**config.mk**
```make
export PLATFORM = asap7
export DESIGN_NAME = sram_port_arbiter
export DESIGN_NICKNAME = d
export VERILOG_FILES = /design/src/rtl/sram_port_arbiter.sv
export SDC_FILE = /design/constraint.sdc
export NUM_CORES = 1
export LEC_CHECK = 0
export ABC_AREA = 1
export BUFFER_PORTS_ARGS = -buffer_cell BUFx3_ASAP7_75t_R
export CAP_MARGIN = 10
export CORE_MARGIN = 2.5
export CORE_UTILIZATION = 51
export CORNER = WC
export CTS_BUF_LIST = BUFx8_ASAP7_75t_R
export DETAILED_ROUTE_END_ITERATION = 7
export GPL_ROUTABILITY_DRIVEN = 0
export PLACE_DENSITY_LB_ADDON = 0.25
export RECOVER_POWER = 50
export SYNTH_ARGS = -nofsm -noshare
export SYNTH_HDL_FRONTEND = slang
export SYNTH_SLANG_ARGS = --single-unit
```
**constraint.sdc**
```tcl
# times in ps, capacitances in fF
create_clock -name clk -period 440 [get_ports clk]
set_input_delay 0 -clock clk [delete_from_list [all_inputs] [get_ports clk]]
set_output_delay 0 -clock clk [all_outputs]
set_load 0.5 [all_outputs]
```
**src/rtl/sram_port_arbiter.sv**
```systemverilog
// Round-robin arbiter sharing one Avalon SRAM master between pixel fetch
// (client 0) and result writeback (client 1).
module sram_port_arbiter #(
  parameter int ADDR_W     = 32,
  parameter int DATA_W     = 32,
  parameter int WR_WAIT    = 2,
  parameter int RD_TIMEOUT = 16
) (
  input  logic              clk,
  input  logic              n_rst,
  input  logic              req0,
  input  logic              we0,
  input  logic [ADDR_W-1:0] addr0,
  input  logic [DATA_W-1:0] wdata0,
  input  logic              req1,
  input  logic              we1,
  input  logic [ADDR_W-1:0] addr1,
  input  logic [DATA_W-1:0] wdata1,
  output logic              ack0,
  output logic              ack1,
  output logic [DATA_W-1:0] rdata,
  output logic              err,
  output logic              busy,
  input  logic              dataready,
  input  logic [DATA_W-1:0] readdata,
  output logic              readen,
  output logic              writen,
  output logic [ADDR_W-1:0] inaddr,
  output logic [DATA_W-1:0] wdata
);

  typedef enum logic [2:0] {
    IDLE,
    ISSUE,
    WAIT_RD,
    WAIT_WR,
    DONE
  } state_t;

  localparam int CMAX =
    (RD_TIMEOUT > WR_WAIT) ? RD_TIMEOUT : WR_WAIT;
  localparam int CNT_W = $clog2(CMAX + 1);
  localparam logic [CNT_W-1:0] RD_LAST =
    CNT_W'(RD_TIMEOUT - 1);
  localparam logic [CNT_W-1:0] WR_LAST =
    CNT_W'(WR_WAIT - 1);

  state_t            state;
  state_t            nxt;
  logic [CNT_W-1:0]  cnt;
  logic              we_l;
  logic              gnt_l;
  logic              err_l;
  logic              last_grant;
  logic [ADDR_W-1:0] addr_l;
  logic [DATA_W-1:0] wdata_l;
  logic [DATA_W-1:0] rdata_l;
  logic              any_req;
  logic              win1;

  assign any_req = req0 | req1;
  // Client 1 wins only if alone, or on a tie when client 0 went last.
  assign win1 = req1 & (~req0 | ~last_grant);

  always_ff @(posedge clk or negedge n_rst) begin
    if (!n_rst) begin
      state <= IDLE;
    end else begin
      state <= nxt;
    end
  end

  always_comb begin
    nxt = state;
    unique case (state)
      IDLE: begin
        if (any_req) nxt = ISSUE;
      end
      ISSUE: begin
        nxt = we_l ? WAIT_WR : WAIT_RD;
      end
      WAIT_RD: begin
        if (dataready || cnt == RD_LAST) nxt = DONE;
      end
      WAIT_WR: begin
        if (cnt == WR_LAST) nxt = DONE;
      end
      DONE: begin
        nxt = IDLE;
      end
      default: begin
        nxt = IDLE;
      end
    endcase
  end

  always_ff @(posedge clk or negedge n_rst) begin
    if (!n_rst) begin
      gnt_l   <= 1'b0;
      we_l    <= 1'b0;
      addr_l  <= '0;
      wdata_l <= '0;
    end else if (state == IDLE && any_req) begin
      gnt_l <= win1;
      unique case (1'b1)
        win1: begin
          we_l    <= we1;
          addr_l  <= addr1;
          wdata_l <= wdata1;
        end
        default: begin
          we_l    <= we0;
          addr_l  <= addr0;
          wdata_l <= wdata0;
        end
      endcase
    end
  end

  // One counter serves both the write wait and the read timeout.
  always_ff @(posedge clk or negedge n_rst) begin
    if (!n_rst) begin
      cnt <= '0;
    end else begin
      unique case (state)
        ISSUE:   cnt <= '0;
        WAIT_RD: cnt <= cnt + 1'b1;
        WAIT_WR: cnt <= cnt + 1'b1;
        default: cnt <= cnt;
      endcase
    end
  end

  always_ff @(posedge clk or negedge n_rst) begin
    if (!n_rst) begin
      err_l   <= 1'b0;
      rdata_l <= '0;
    end else if (state == ISSUE) begin
      err_l <= 1'b0;
    end else if (state == WAIT_RD) begin
      if (dataready) begin
        rdata_l <= readdata;
        err_l   <= 1'b0;
      end else if (cnt == RD_LAST) begin
        err_l <= 1'b1;
      end
    end
  end

  always_ff @(posedge clk or negedge n_rst) begin
    if (!n_rst) begin
      last_grant <= 1'b1;
    end else if (state == DONE) begin
      last_grant <= gnt_l;
    end
  end

  assign readen = (state == ISSUE) & ~we_l;
  assign writen = (state == ISSUE) & we_l;
  assign ack0   = (state == DONE) & ~gnt_l;
  assign ack1   = (state == DONE) & gnt_l;
  assign err    = (state == DONE) & err_l;
  assign busy   = (state != IDLE);
  assign inaddr = addr_l;
  assign wdata  = wdata_l;
  assign rdata  = rdata_l;

endmodule
```
==> After elaboration in Yosys (flattened, before gate mapping) <==
Cells that the tools add are included.
{ "op_classes": {"reduce_logical": 11, "add_sub_neg": 1, "bitwise": 13, "muxes": 13, "n_eq_ne": 9} }
{ "op_table": {"columns": ["operator", "n"], "rows": [
  ["$mux W32", 2],
  ["$pmux W3 S4", 1],
  ["$pmux W5 S2", 1],
  ["$mux W3", 3],
  ["$and A1 B1 Y1", 6],
  ["$eq A3 B2 Y1 const B", 2],
  ["$mux W1", 6],
  ["$ne A2 B2 Y1 const B", 3],
  ["$reduce_and A3 Y1", 2],
  ["$reduce_bool A3 Y1", 2],
  ["$add A5 B1 Y5 const B", 1],
  ["$eq A5 B1 Y1 const B", 1],
  ["$eq A5 B4 Y1 const B", 1],
  ["$not A1 Y1", 5],
  ["$reduce_bool A2 Y1", 2],
  ["$eq A3 B1 Y1 const B", 1],
  ["$eq A3 B3 Y1 const B", 1],
  ["$logic_not A3 Y1", 1],
  ["$or A1 B1 Y1", 2],
  ["$reduce_and A2 Y1", 1],
  ["$reduce_or A2 Y1", 1],
  ["$logic_and A1 B1 Y1", 1],
  ["$logic_or A1 B1 Y1", 1]
]} }
{ "word_totals": {"out_inout_bits": 102, "word_cells": 56, "regBits": 108, "inputBits": 167} }

==> Depth between registers and ports, before layout <==
Gate-level depths: netlist (run 1).
{ "logic_depth": {"depth_word": 5, "depth_mapped": 8, "mapped_depth_nobuf": 6} }

==> Worst setup path before layout (run 1) <==
OpenSTA, ideal clock, no wires.
{ "synth_path": {"kind": "register -> register", "start": "register state[2]", "end": "register rdata_l[22] (netlist: rdata[22])", "stages_incl_launch_ff": 8, "synth_period_minus_slack_ps": 387.8, "setup_slack_ps": 52.2, "n_path_buf": 2, "t_required_ps": 405.4, "setup_ps": 34.6, "t_arrival_ps": 353.2, "path_cell_list": "DFFASRHQNx1 -> INVx3 -> NOR2x2 -> AND3x4 -> BUFx12f -> BUFx12f -> NOR2x1 -> AO21x1"} }
{ "synth_via": {"elab_chain_len": 3, "elab_cells_between_ends": 4, "classes_between": "eq/ne (2); bitwise (1); reduce/logical (1)"} }
{ "synth_lines": {"columns": ["element", "line", "text"], "rows": [
  ["start: declaration", "48", "state_t state;"],
  ["start signal: assignment", "69", "state <= nxt;"],
  ["$eq A3 B1 Y1", "138", "end else if (state == ISSUE) begin"],
  ["$not A1 Y1 (no line)", null, null],
  ["$reduce_and A3 Y1 (no line) *", null, null],
  ["end signal: assignment", "142", "rdata_l <= readdata;"],
  ["end: declaration", "57", "logic [DATA_W-1:0] rdata_l;"]
]} }
Every way passes the cells marked *; elsewhere a longest branch is shown, timed or not.
A chain may end at the register's enable or synchronous reset.

==> Final worst setup path (run 1) <==
{ "layout_path": {"start": "register last_grant", "end": "register wdata_l[17] (netlist: wdata[17])"} }
{ "layout_via": {"elab_chain_len": 4} }
{ "layout_lines": {"columns": ["element", "line", "text"], "rows": [
  ["start: declaration", "54", "logic last_grant;"],
  ["start signal: assignment", "154", "last_grant <= gnt_l;"],
  ["$not A1 Y1", "63", "assign win1 = req1 & (~req0 | ~last_grant);"],
  ["$or A1 B1 Y1", "63", null],
  ["$and A1 B1 Y1", "63", null],
  ["$mux W32", "105", "unique case (1'b1)"],
  ["end signal: assignment", "109", "wdata_l <= wdata1;"],
  ["end signal: assignment", "114", "wdata_l <= wdata0;"],
  ["end: declaration", "56", "logic [DATA_W-1:0] wdata_l;"]
]} }
No other way between the ends.

==> results of run 1 <==
critical path: cells and delay by family (launching register included):
family / cells / cell delay, ps
AO/OA/AOI/OAI: 3 / 112
buffers and inverters: 3 / 148
flip-flops: 1 / 97
power by group through the flow:
stage / clock [mW] / sequential, mW / combinational (mW)
final: 0.164 / 0.496 / 0.888
after global routing: 0.168 / 0.500 / 0.917
after CTS: 0.158 / 0.482 / 0.773
after detailed placement: 0 / 0.486 / 0.684
after global placement: 0 / 0.484 / 0.670
after floorplan: 0 / 0.475 / 0.457
layout make-up:
| class | count | area (um^2) |
|---|---|---|
| Timing Repair Buffer | 751 | 58.9 |
| Inverter | 110 | 4.88 |
| Tap cell | 92 | 2.68 |
| Multi-Input combinational cell | 312 | 34.1 |
| Clock buffer | 9 | 1.57 |
| Tie cell | 108 | 4.72 |
| Clock inverter | 7 | 1.66 |
| Fill cell | 414 | 9.55 |
| Sequential cell | 108 | 40.9 |
registers in the layout, indices dropped and copies added, names as in the netlist:
signal	cells
cnt	5
err_l	1
gnt_l	1
inaddr	32
last_grant	1
rdata	32
state	3
wdata	32
we_l	1
layer usage:
| metal | track usage, % | vias up | part of all wire, % |
|---|---|---|---|
| M3 | 21.1 | 1308 | 49 |
| M6 | 0 | 0 | 0 |
| M1 | - | 3376 | - |
| M7 | 0 | - | 0 |
| M5 | 5.39 | 2 | 7.9 |
| M2 | 19.4 | 5065 | 25 |
| M4 | 7.64 | 246 | 18 |
stage by stage:
stage          hold slack [ps]  power [mW]  instance area (um^2)  setup slack (ps)
4_1_cts                  -57.0        1.41                   132              10.3
2_1_floorplan            -42.8       0.932                  89.2              52.2
6_report                 -26.8        1.55                   149             -10.4
3_5_place_dp              34.5        1.17                   113              23.6
5_1_grt                  -25.8        1.58                   149             -7.01
3_3_place_gp              34.2        1.15                   113              31.8
worst max-delay path by stage:
stage / start / end / slack [ps] / depth (start not counted)
floorplan: state[2] / rdata[22] / 52 / 7
global placement: state[2] / rdata[27] / 32 / 5
detailed placement: state[2] / rdata[7] / 24 / 6
CTS: state[2] / inaddr[17] / 10 / 7
global route: last_grant / wdata[17] / -7 / 6
finish: last_grant / wdata[17] / -10 / 6
synth_stat cells, drive strengths merged:
library cell  number  area, um^2
BUF               38        4.64
OA211              1       0.117
AO32               1       0.117
NOR3               1       0.160
AOI211             1       0.175
AND2               1       0.146
TIEHI              1      0.0437
DFFASRHQN        108        40.9
NAND3              3       0.481
OAI22             66        9.62
NOR2             111        9.83
AO21              37        3.25
NAND2              9       0.846
OAI21             69        8.05
INV              110        4.84
AOI21              2       0.233
AND3               7       0.729
OA21               3       0.306
cells in the final DEF, fill, tap and decap left out, drive strengths merged:
cell type / instances
TIEHI: 108
AO21: 37
NAND2: 9
AO32: 1
INV: 113
CKINVDC: 4
BUF: 760
OAI21: 69
AND3: 7
AND2: 1
NOR2: 111
NOR3: 1
OA21: 3
OA211: 1
AOI211: 1
NAND3: 3
OAI22: 66
DFFASRHQN: 108
AOI21: 2
repair_timing:
action / CTS / global route
setup buffers: 0 / 1
setup endpoints to repair: 0 / 7
hold buffers: 208 / 250
gates resized for setup: 0 / 1
endpoints found under the hold margin: 153 / 144
logic make-up after synthesis:
kind of cell / share of synthesized area [%]
other: 0.0518
buffers and inverters: 11.2
AOI/OAI and AO/OA: 25.9
DFF: 48.4
and+or+nand+nor: 14.4
==> run metrics, run 1 <==
status=finished, violations left; failing checks=negative hold slack, max-slew violations, negative setup slack; first-pass GRT wire length=4.35 mm; drt pass-1 iters=4; Reg2Reg Capture Point=wdata[17]; Worst path slowest cell=DFFASRHQNx1; synthesized area per cell=0.149 um^2; CTS Buffer Depth=2; CP max stage delay=97 ps; wirelength, routed=4.09 mm; VDD IR max=0.00404 V; M2 WL=1.02 mm; WL/cell=2.73 um; CP cell instances=OA21x2 -> BUFx6f -> OAI21x1 -> BUFx2 -> OAI22x1 -> BUFx2; dpl cells=1,022; critical path capture point type=register; antenna cell count=0; NumNets Final=1,567; setup TNS=-10.4 ps; area grow syn2layout=76.8%; largest net degree at the start of global routing=67; worst clock skew=6.64 ps; clk root buf=BUFx8; DR vias/cell=6.68; TritonCTS buffer count=9; r2r worst-path depth=6; Clock transition at path regs=36 ps; kind of critical path=reg2reg; final hold viol count=7; HP Class=in2reg; yosys warns=1; Seq pwr share=32.1%; sequential element share of the synthesized area=48.4%; DIE AREA=319 um^2; Worst Tran Pin Value=369 ps; Post-Synthesis Cells=569; number of global-route vias before repair=7,740; Crit path top cell by count=BUFx2; FF-to-FF Start=last_grant; fin crit period=450 ps; post-DP HPWL=2.07 mm; P_leak=1590 nW; Post-Layout Cell Count=1,497; synthesized area=84.5 um^2; DIE WIDTH=17.9 um; Net Sw Power=0.634 mW; Rel. slew slack=-15.2%; Comb power frac=57.4%; Clk network pwr share=10.6%; fin crit share=102%; max-cap violations=0; switch share=41.0%; Power Dens Cells=10,400 nW/um^2; area of the core=159 um^2; clock latency on the worst-skew pair=83 ps; die height=17.9 um; pins over their slew limit=55; hold-critical path depth=4; Internal Pwr Total=0.912 mW; utilization after layout=94.0%; R2R setup slack=-10 ps; gr ovfl total=0; crit path DAT=507 ps; DR vias=9,997; IO Count=269; FP Rows=46; final worst slack=-10.4 ps; M3 wire len=2.01 mm; fraction of layout cells with a size suffix above 1=55.4%; GRT Util Overall=10.8%; violation count after the first detailed-routing iteration=202; Req. time, crit path=496 ps; hold path start=wdata0[6]; CP max FO=66; number of synthesized register bits=108; hold path endpoint=wdata[6]; DRC=0; antenna viol nets, final=0; CTS H-tree depth=3; Distinct cells, synth=28; Max Fclk=2220 MHz; Hold Slack=-26.8 ps; CTS tree=built; Final Setup Violations=1; CP Launch Type=register; PortBufs=268; M4 routed WL=729 um; clock sink count=108; Starting Density=53.2%
Power figures use the tool's default switching activity.
==> inputs of run 2 (changes only) <==
==> constraint.sdc (replaced) <==
# times in ps, capacitances in fF
create_clock -name clk -period 440 [get_ports clk]
set_input_delay 44 -clock clk [delete_from_list [all_inputs] [get_ports clk]]
set_output_delay 44 -clock clk [all_outputs]
set_load 0.5 [all_outputs]
==> run 2 against run 1 <==
Effect of this change:
- cell area down 15%
- clock skew fell by 0.35 ps
- fmax up 4.8%
- die area is the same
- hold slack improved by 42 ps
- utilization is 14 points lower
- count of clock-buffer cells in the layout unchanged
- sequential power down 2%
- the run ends with max-slew violations unresolved
- clock power decreased by 8%
- register-to-register slack gained 21 ps
- sequential cell count stayed put
==> run metrics, run 2 (same netlist as run 1, synthesis figures left out) <==
Net Sw Power=0.542 mW (-15%); post-DP HPWL=2.05 mm (-0.91%); Rel. slew slack=-22.0% (-6.8 points); M3 wire len=1.18 mm (-41%); crit path DAT=480 ps (-27 ps); RSZ-0062 raised after global routing=no; M2 WL=793 um (-22%); gr ovfl total=0 (unchanged); dpl cell area=113 um^2 (-0.35%); Final Setup Violations=0 (-1); Clock transition at path regs=32 ps (-4 ps); Seq pwr share=34.3% (+2.2 points); VDD IR max=0.00326 V (-19%); DR vias=7,484 (-25%); CP max FO=44 (-33%); CTS Buffer Depth=2 (unchanged); antenna cell count=0 (unchanged); Clk network pwr share=10.7% (about the same); CP cell instances=NAND2x2 -> NOR2x2 -> BUFx8 -> OAI21x1 -> OAI22x1 -> BUFx2; clock latency on the worst-skew pair=81 ps (-3 ps); fin crit share=97.7% (-4.7 points); IO Count=269 (unchanged); R2R setup slack=10 ps (+21 ps); wirelength, routed=2.68 mm (-34%); pins over their slew limit=54 (-1.8%); setup TNS=0 ps (+10.4 ps); Worst Tran Pin Value=390 ps (+21.8 ps); antenna viol nets, final=0 (unchanged); PortBufs=268 (unchanged); drt pass-1 iters=4 (unchanged); DR vias/cell=6.24 (-6.5%); CTS tree=built; final hold viol count=0 (-7); CTS H-tree depth=3 (unchanged); P_leak=1270 nW (-20%); FP Rows=46 (unchanged); M4 routed WL=510 um (-30%); fin crit period=430 ps (-20.5 ps); fin area=127 um^2 (-15%); violation count after the first detailed-routing iteration=187 (-7.4%); area grow syn2layout=50.3%; number of global-route vias before repair=7,325 (-5.4%); Power Dens Cells=11,100 nW/um^2 (+7.3%); Max Fclk=2330 MHz (+4.8%); Buf/Inv on CP=2 (-1); failing checks=max-slew violations; worst clock skew=6.29 ps (-0.354 ps); kind of critical path=reg2reg; CP Launch Type=register; CP max stage delay=133 ps (+36 ps); dpl cells=1,019 (-0.29%); max-cap violations=0 (unchanged); CP top delay family=flip-flops; first-pass GRT wire length=4.07 mm (-6.6%); die height=17.9 um (unchanged); DIE WIDTH=17.9 um (unchanged); clock sink count=108 (unchanged); HP Class=in2reg; Post-Layout Cell Count=1,199 (-20%); largest net degree at the start of global routing=67 (unchanged); status=finished, violations left; GRT Util Overall=9.99% (-0.83 points); clk root buf=BUFx8; DIE AREA=319 um^2 (unchanged); TritonCTS buffer count=9 (unchanged); fraction of layout cells with a size suffix above 1=43.5% (-12 points); NumNets Final=1,269 (-19%); switch share=38.3% (-2.6 points); critical path capture point type=register; Req. time, crit path=490 ps (-7 ps); Comb power frac=55.1% (-2.3 points); Internal Pwr Total=0.870 mW (-4.7%); most frequent cells in the layout=BUFx3 (225), BUFx2 (219), NOR2x1 (109); Final Total Pwr=1.41 mW (-8.7%); commonest non-fill, non-tap cell in the layout=BUFx3; area of the core=159 um^2 (unchanged); DRC=0 (unchanged); Starting Density=53.2% (unchanged); WL/cell=2.23 um (-18%); Worst path slowest cell=DFFASRHQNx1
## run 2: power groups by stage
| stage | Clock [mW] | Sequential [mW] | Combinational, mW |
|---|---|---|---|
| final | 0.151 | 0.484 | 0.778 |
| after floorplan | 0 | 0.475 | 0.457 |
| after global routing | 0.159 | 0.491 | 0.820 |
| after global placement | 0 | 0.485 | 0.665 |
| after detailed placement | 0 | 0.487 | 0.677 |
| after CTS | 0.152 | 0.483 | 0.793 |
## run 2: tightest hold or removal path, cell delays in order
cell    delay (ps)
BUFx2           23
BUFx3           24
AO21x1          30
## run 2: final timing paths
kind | startpoint | endpoint | cells after the start
hold / removal | readdata[3] | rdata[3] | 3
min in group asynchronous | n_rst | wdata[4] | 2
hold reg to reg | last_grant | last_grant | 1
setup / recovery | state[2] | wdata[10] | 6
setup reg to reg | state[2] | wdata[10] | 6
max in group asynchronous | n_rst | inaddr[13] | 3
## run 2: final cells by class
cell class,instances,area [um^2]
Tie cell,108,4.72
Inverter,110,4.88
Timing Repair Buffer,453,37.0
Clock buffer,9,1.57
Fill cell,734,31.9
Multi-Input combinational cell,312,34.1
Sequential cell,108,40.9
Clock inverter,7,1.18
Tap cell,92,2.68
## run 2: repair_timing
item	4_1_cts	5_1_grt
setup buffers	0	1
resized for setup	0	2
hold endpoints to repair	102	0
setup endpoints to repair	0	19
hold buffers	163	0
## run 2: per-stage QoR
stage | util, % | hold WS, ps | worst slack, ps
after floorplan | - | 1.16 | 52.2
after detailed placement | 71.2 | 78.5 | 25.6
after global routing | 79.9 | 10.9 | 5.72
final | 79.9 | 14.7 | 10.2
after global placement | 71.2 | 78.2 | 36.8
after CTS | 80.4 | 11.8 | 7.81
## run 2: metal layers
metal | vias up | track usage (%)
M1 | 2780 | -
M2 | 3883 | 18.5
M3 | 675 | 18.7
M4 | 142 | 7.53
M5 | 4 | 4.81
M6 | 0 | 0
M7 | - | 0
==> inputs of run 3 (changes only) <==
--- a/config.mk
+++ b/config.mk
@@ -16,2 +16,3 @@
 export GPL_ROUTABILITY_DRIVEN = 0
+export HOLD_SLACK_MARGIN = 15.0
 export PLACE_DENSITY_LB_ADDON = 0.25
==> constraint.sdc (replaced) <==
# times in ps, capacitances in fF
create_clock -name clk -period 440 [get_ports clk]
set_input_delay 22 -clock clk [delete_from_list [all_inputs] [get_ports clk]]
set_output_delay 22 -clock clk [all_outputs]
set_load 0.5 [all_outputs]
==> run 3 against run 2 <==
Effect of this change:
- the run now ends clean
- critical path depth rose by 1
- register-to-register slack got worse by 6 ps
- cell count up 14%
- largest cell class is now buffers
==> run metrics, run 3 (same netlist as run 1, synthesis figures left out) <==
P_leak=1440 nW (+13%); Final Setup Violations=0 (unchanged); first-pass GRT wire length=4.24 mm (+4.4%); violation count after the first detailed-routing iteration=180 (-3.7%); fraction of layout cells with a size suffix above 1=51.0% (+7.6 points); M2 WL=887 um (+12%); CTS Buffer Depth=2 (unchanged); antenna cell count=0 (unchanged); Rel. slew slack=8.89% (+31 points); FP Rows=46 (unchanged); Max Used Layer=M6; kind of critical path=reg2reg; clk root buf=BUFx8; pins over their slew limit=0 (-100%); fillers=529 (-28%); DRC=0 (unchanged); drt pass-1 iters=4 (unchanged); gr ovfl total=0 (unchanged); Req. time, crit path=494 ps (+4 ps); max-cap violations=0 (unchanged); area grow syn2layout=65.1%; CTS tree=built; Final Total Pwr=1.48 mW (+4.7%); wirelength, routed=3.43 mm (+28%); clock latency on the worst-skew pair=82 ps (about the same); die height=17.9 um (unchanged); CP max FO=18 (-59%); fin crit period=436 ps (+6.19 ps); Power Dens Cells=10,600 nW/um^2 (-4.7%); GRT Util Overall=10.5% (+0.49 points); DIE AREA=319 um^2 (unchanged); HP Class=in2reg; WL/cell=2.50 um (+12%); PortBufs=268 (unchanged); Worst Tran Pin Value=292 ps (-98.9 ps); DIE WIDTH=17.9 um (unchanged); CTS H-tree depth=3 (unchanged); IO Count=269 (unchanged); crit path DAT=490 ps (+10 ps); Clock transition at path regs=35 ps (+3 ps); fin area=140 um^2 (+9.8%); TritonCTS buffer count=9 (unchanged); commonest non-fill, non-tap cell in the layout=BUFx2; post-DP HPWL=2.08 mm (+1.3%); number of global-route vias before repair=7,666 (+4.7%); final hold viol count=0 (unchanged); worst clock skew=6.35 ps (+0.0620 ps); DR vias=8,872 (+19%); M3 wire len=1.70 mm (+44%); Max Fclk=2290 MHz (-1.4%); antenna viol nets, final=0 (unchanged); DR vias/cell=6.48 (+3.7%); dpl cell area=113 um^2 (about the same); area of the core=159 um^2 (unchanged); clock sink count=108 (unchanged); critical path capture point type=register; Starting Density=53.2% (unchanged); status=complete, no violations; CP Launch Type=register; M4 routed WL=620 um (+22%); largest net degree at the start of global routing=67 (unchanged); most frequent cells in the layout=BUFx2 (383), BUFx3 (231), NOR2x1 (109); fin crit share=99.1% (+1.4 points); NumNets Final=1,440 (+13%); VDD IR max=0.00406 V (+24%)
run 3: cell count changes in the layout (fill, tap and decap cells not counted):
| cell | change |
|---|---|
| BUFx8 | -1 |
| BUFx3 | +6 |
| CKINVDCx8 | -1 |
| BUFx2 | +164 |
| BUFx6f | +1 |
| CKINVDCx5p33 | -1 |
| INVx8 | +1 |
| CKINVDCx6p67 | +1 |
| BUFx10 | +1 |
run 3: path summary, 6_finish.rpt:
check	from	to	slack, ps	depth (start not counted)
setup / recovery	state[2]	rdata[22]	4	7
hold / removal	readdata[31]	rdata[31]	17	4
setup reg to reg	state[2]	rdata[22]	4	7
hold reg to reg	last_grant	last_grant	90	1
max in group asynchronous	n_rst	wdata[10]	205	6
min in group asynchronous	n_rst	state[1]	37	5
run 3: metrics by stage:
step / std cells / util [%] / setup slack [ps] / hold slack (ps) / TNS [ps]
2_1_floorplan: 676 / - / 52.2 / -20.8 / 0
3_3_place_gp: 1019 / 71.1 / 36.6 / 56.2 / 0
3_5_place_dp: 1019 / 71.1 / 27.6 / 56.7 / 0
4_1_cts: 1243 / 82.3 / 11.0 / -32.5 / 0
5_1_grt: 1370 / 87.8 / -4.44 / 14.0 / -7.18
6_report: 1370 / 87.8 / 3.97 / 16.7 / 0
run 3: layout make-up:
class,instances,area (um^2),area share (%)
repair buffers,624,49.6,35.6
multi-input cells,312,34.1,24.4
clock inverters,7,1.04,0.742
inverters,110,4.88,3.50
tie cells,108,4.72,3.39
clock buffers,9,1.57,1.13
flip-flops and latches,108,40.9,29.3
well taps,92,2.68,1.92
run 3: report_power, final:
group / internal, mW / total (mW) / switching (mW) / leakage, nW
Combinational: 0.432 / 0.832 / 0.399 / 1140
Sequential: 0.393 / 0.490 / 0.0964 / 253
Clock: 0.0645 / 0.157 / 0.0925 / 44.4
run 3: per-layer routing:
| metal | vias up | global-route usage (%) |
|---|---|---|
| M4 | 173 | 7.08 |
| M6 | 0 | 0 |
| M7 | - | 0 |
| M1 | 3122 | - |
| M2 | 4585 | 19.1 |
| M3 | 990 | 20.5 |
| M5 | 2 | 4.91 |
run 3: critical path, stage by stage (launching register included):
cell and delay [ps]:
DFFASRHQNx1 131, BUFx6f 47, INVx3 20, NOR2x2 32
AND3x4 67, BUFx6f 52, NOR2x1 25, AO21x1 28
run 3: what timing repair did:
item	in CTS	in global routing
gates resized for setup	0	3
hold buffers	208	126
setup buffers	0	1
hold endpoints to repair	149	119
setup endpoints to repair	0	13
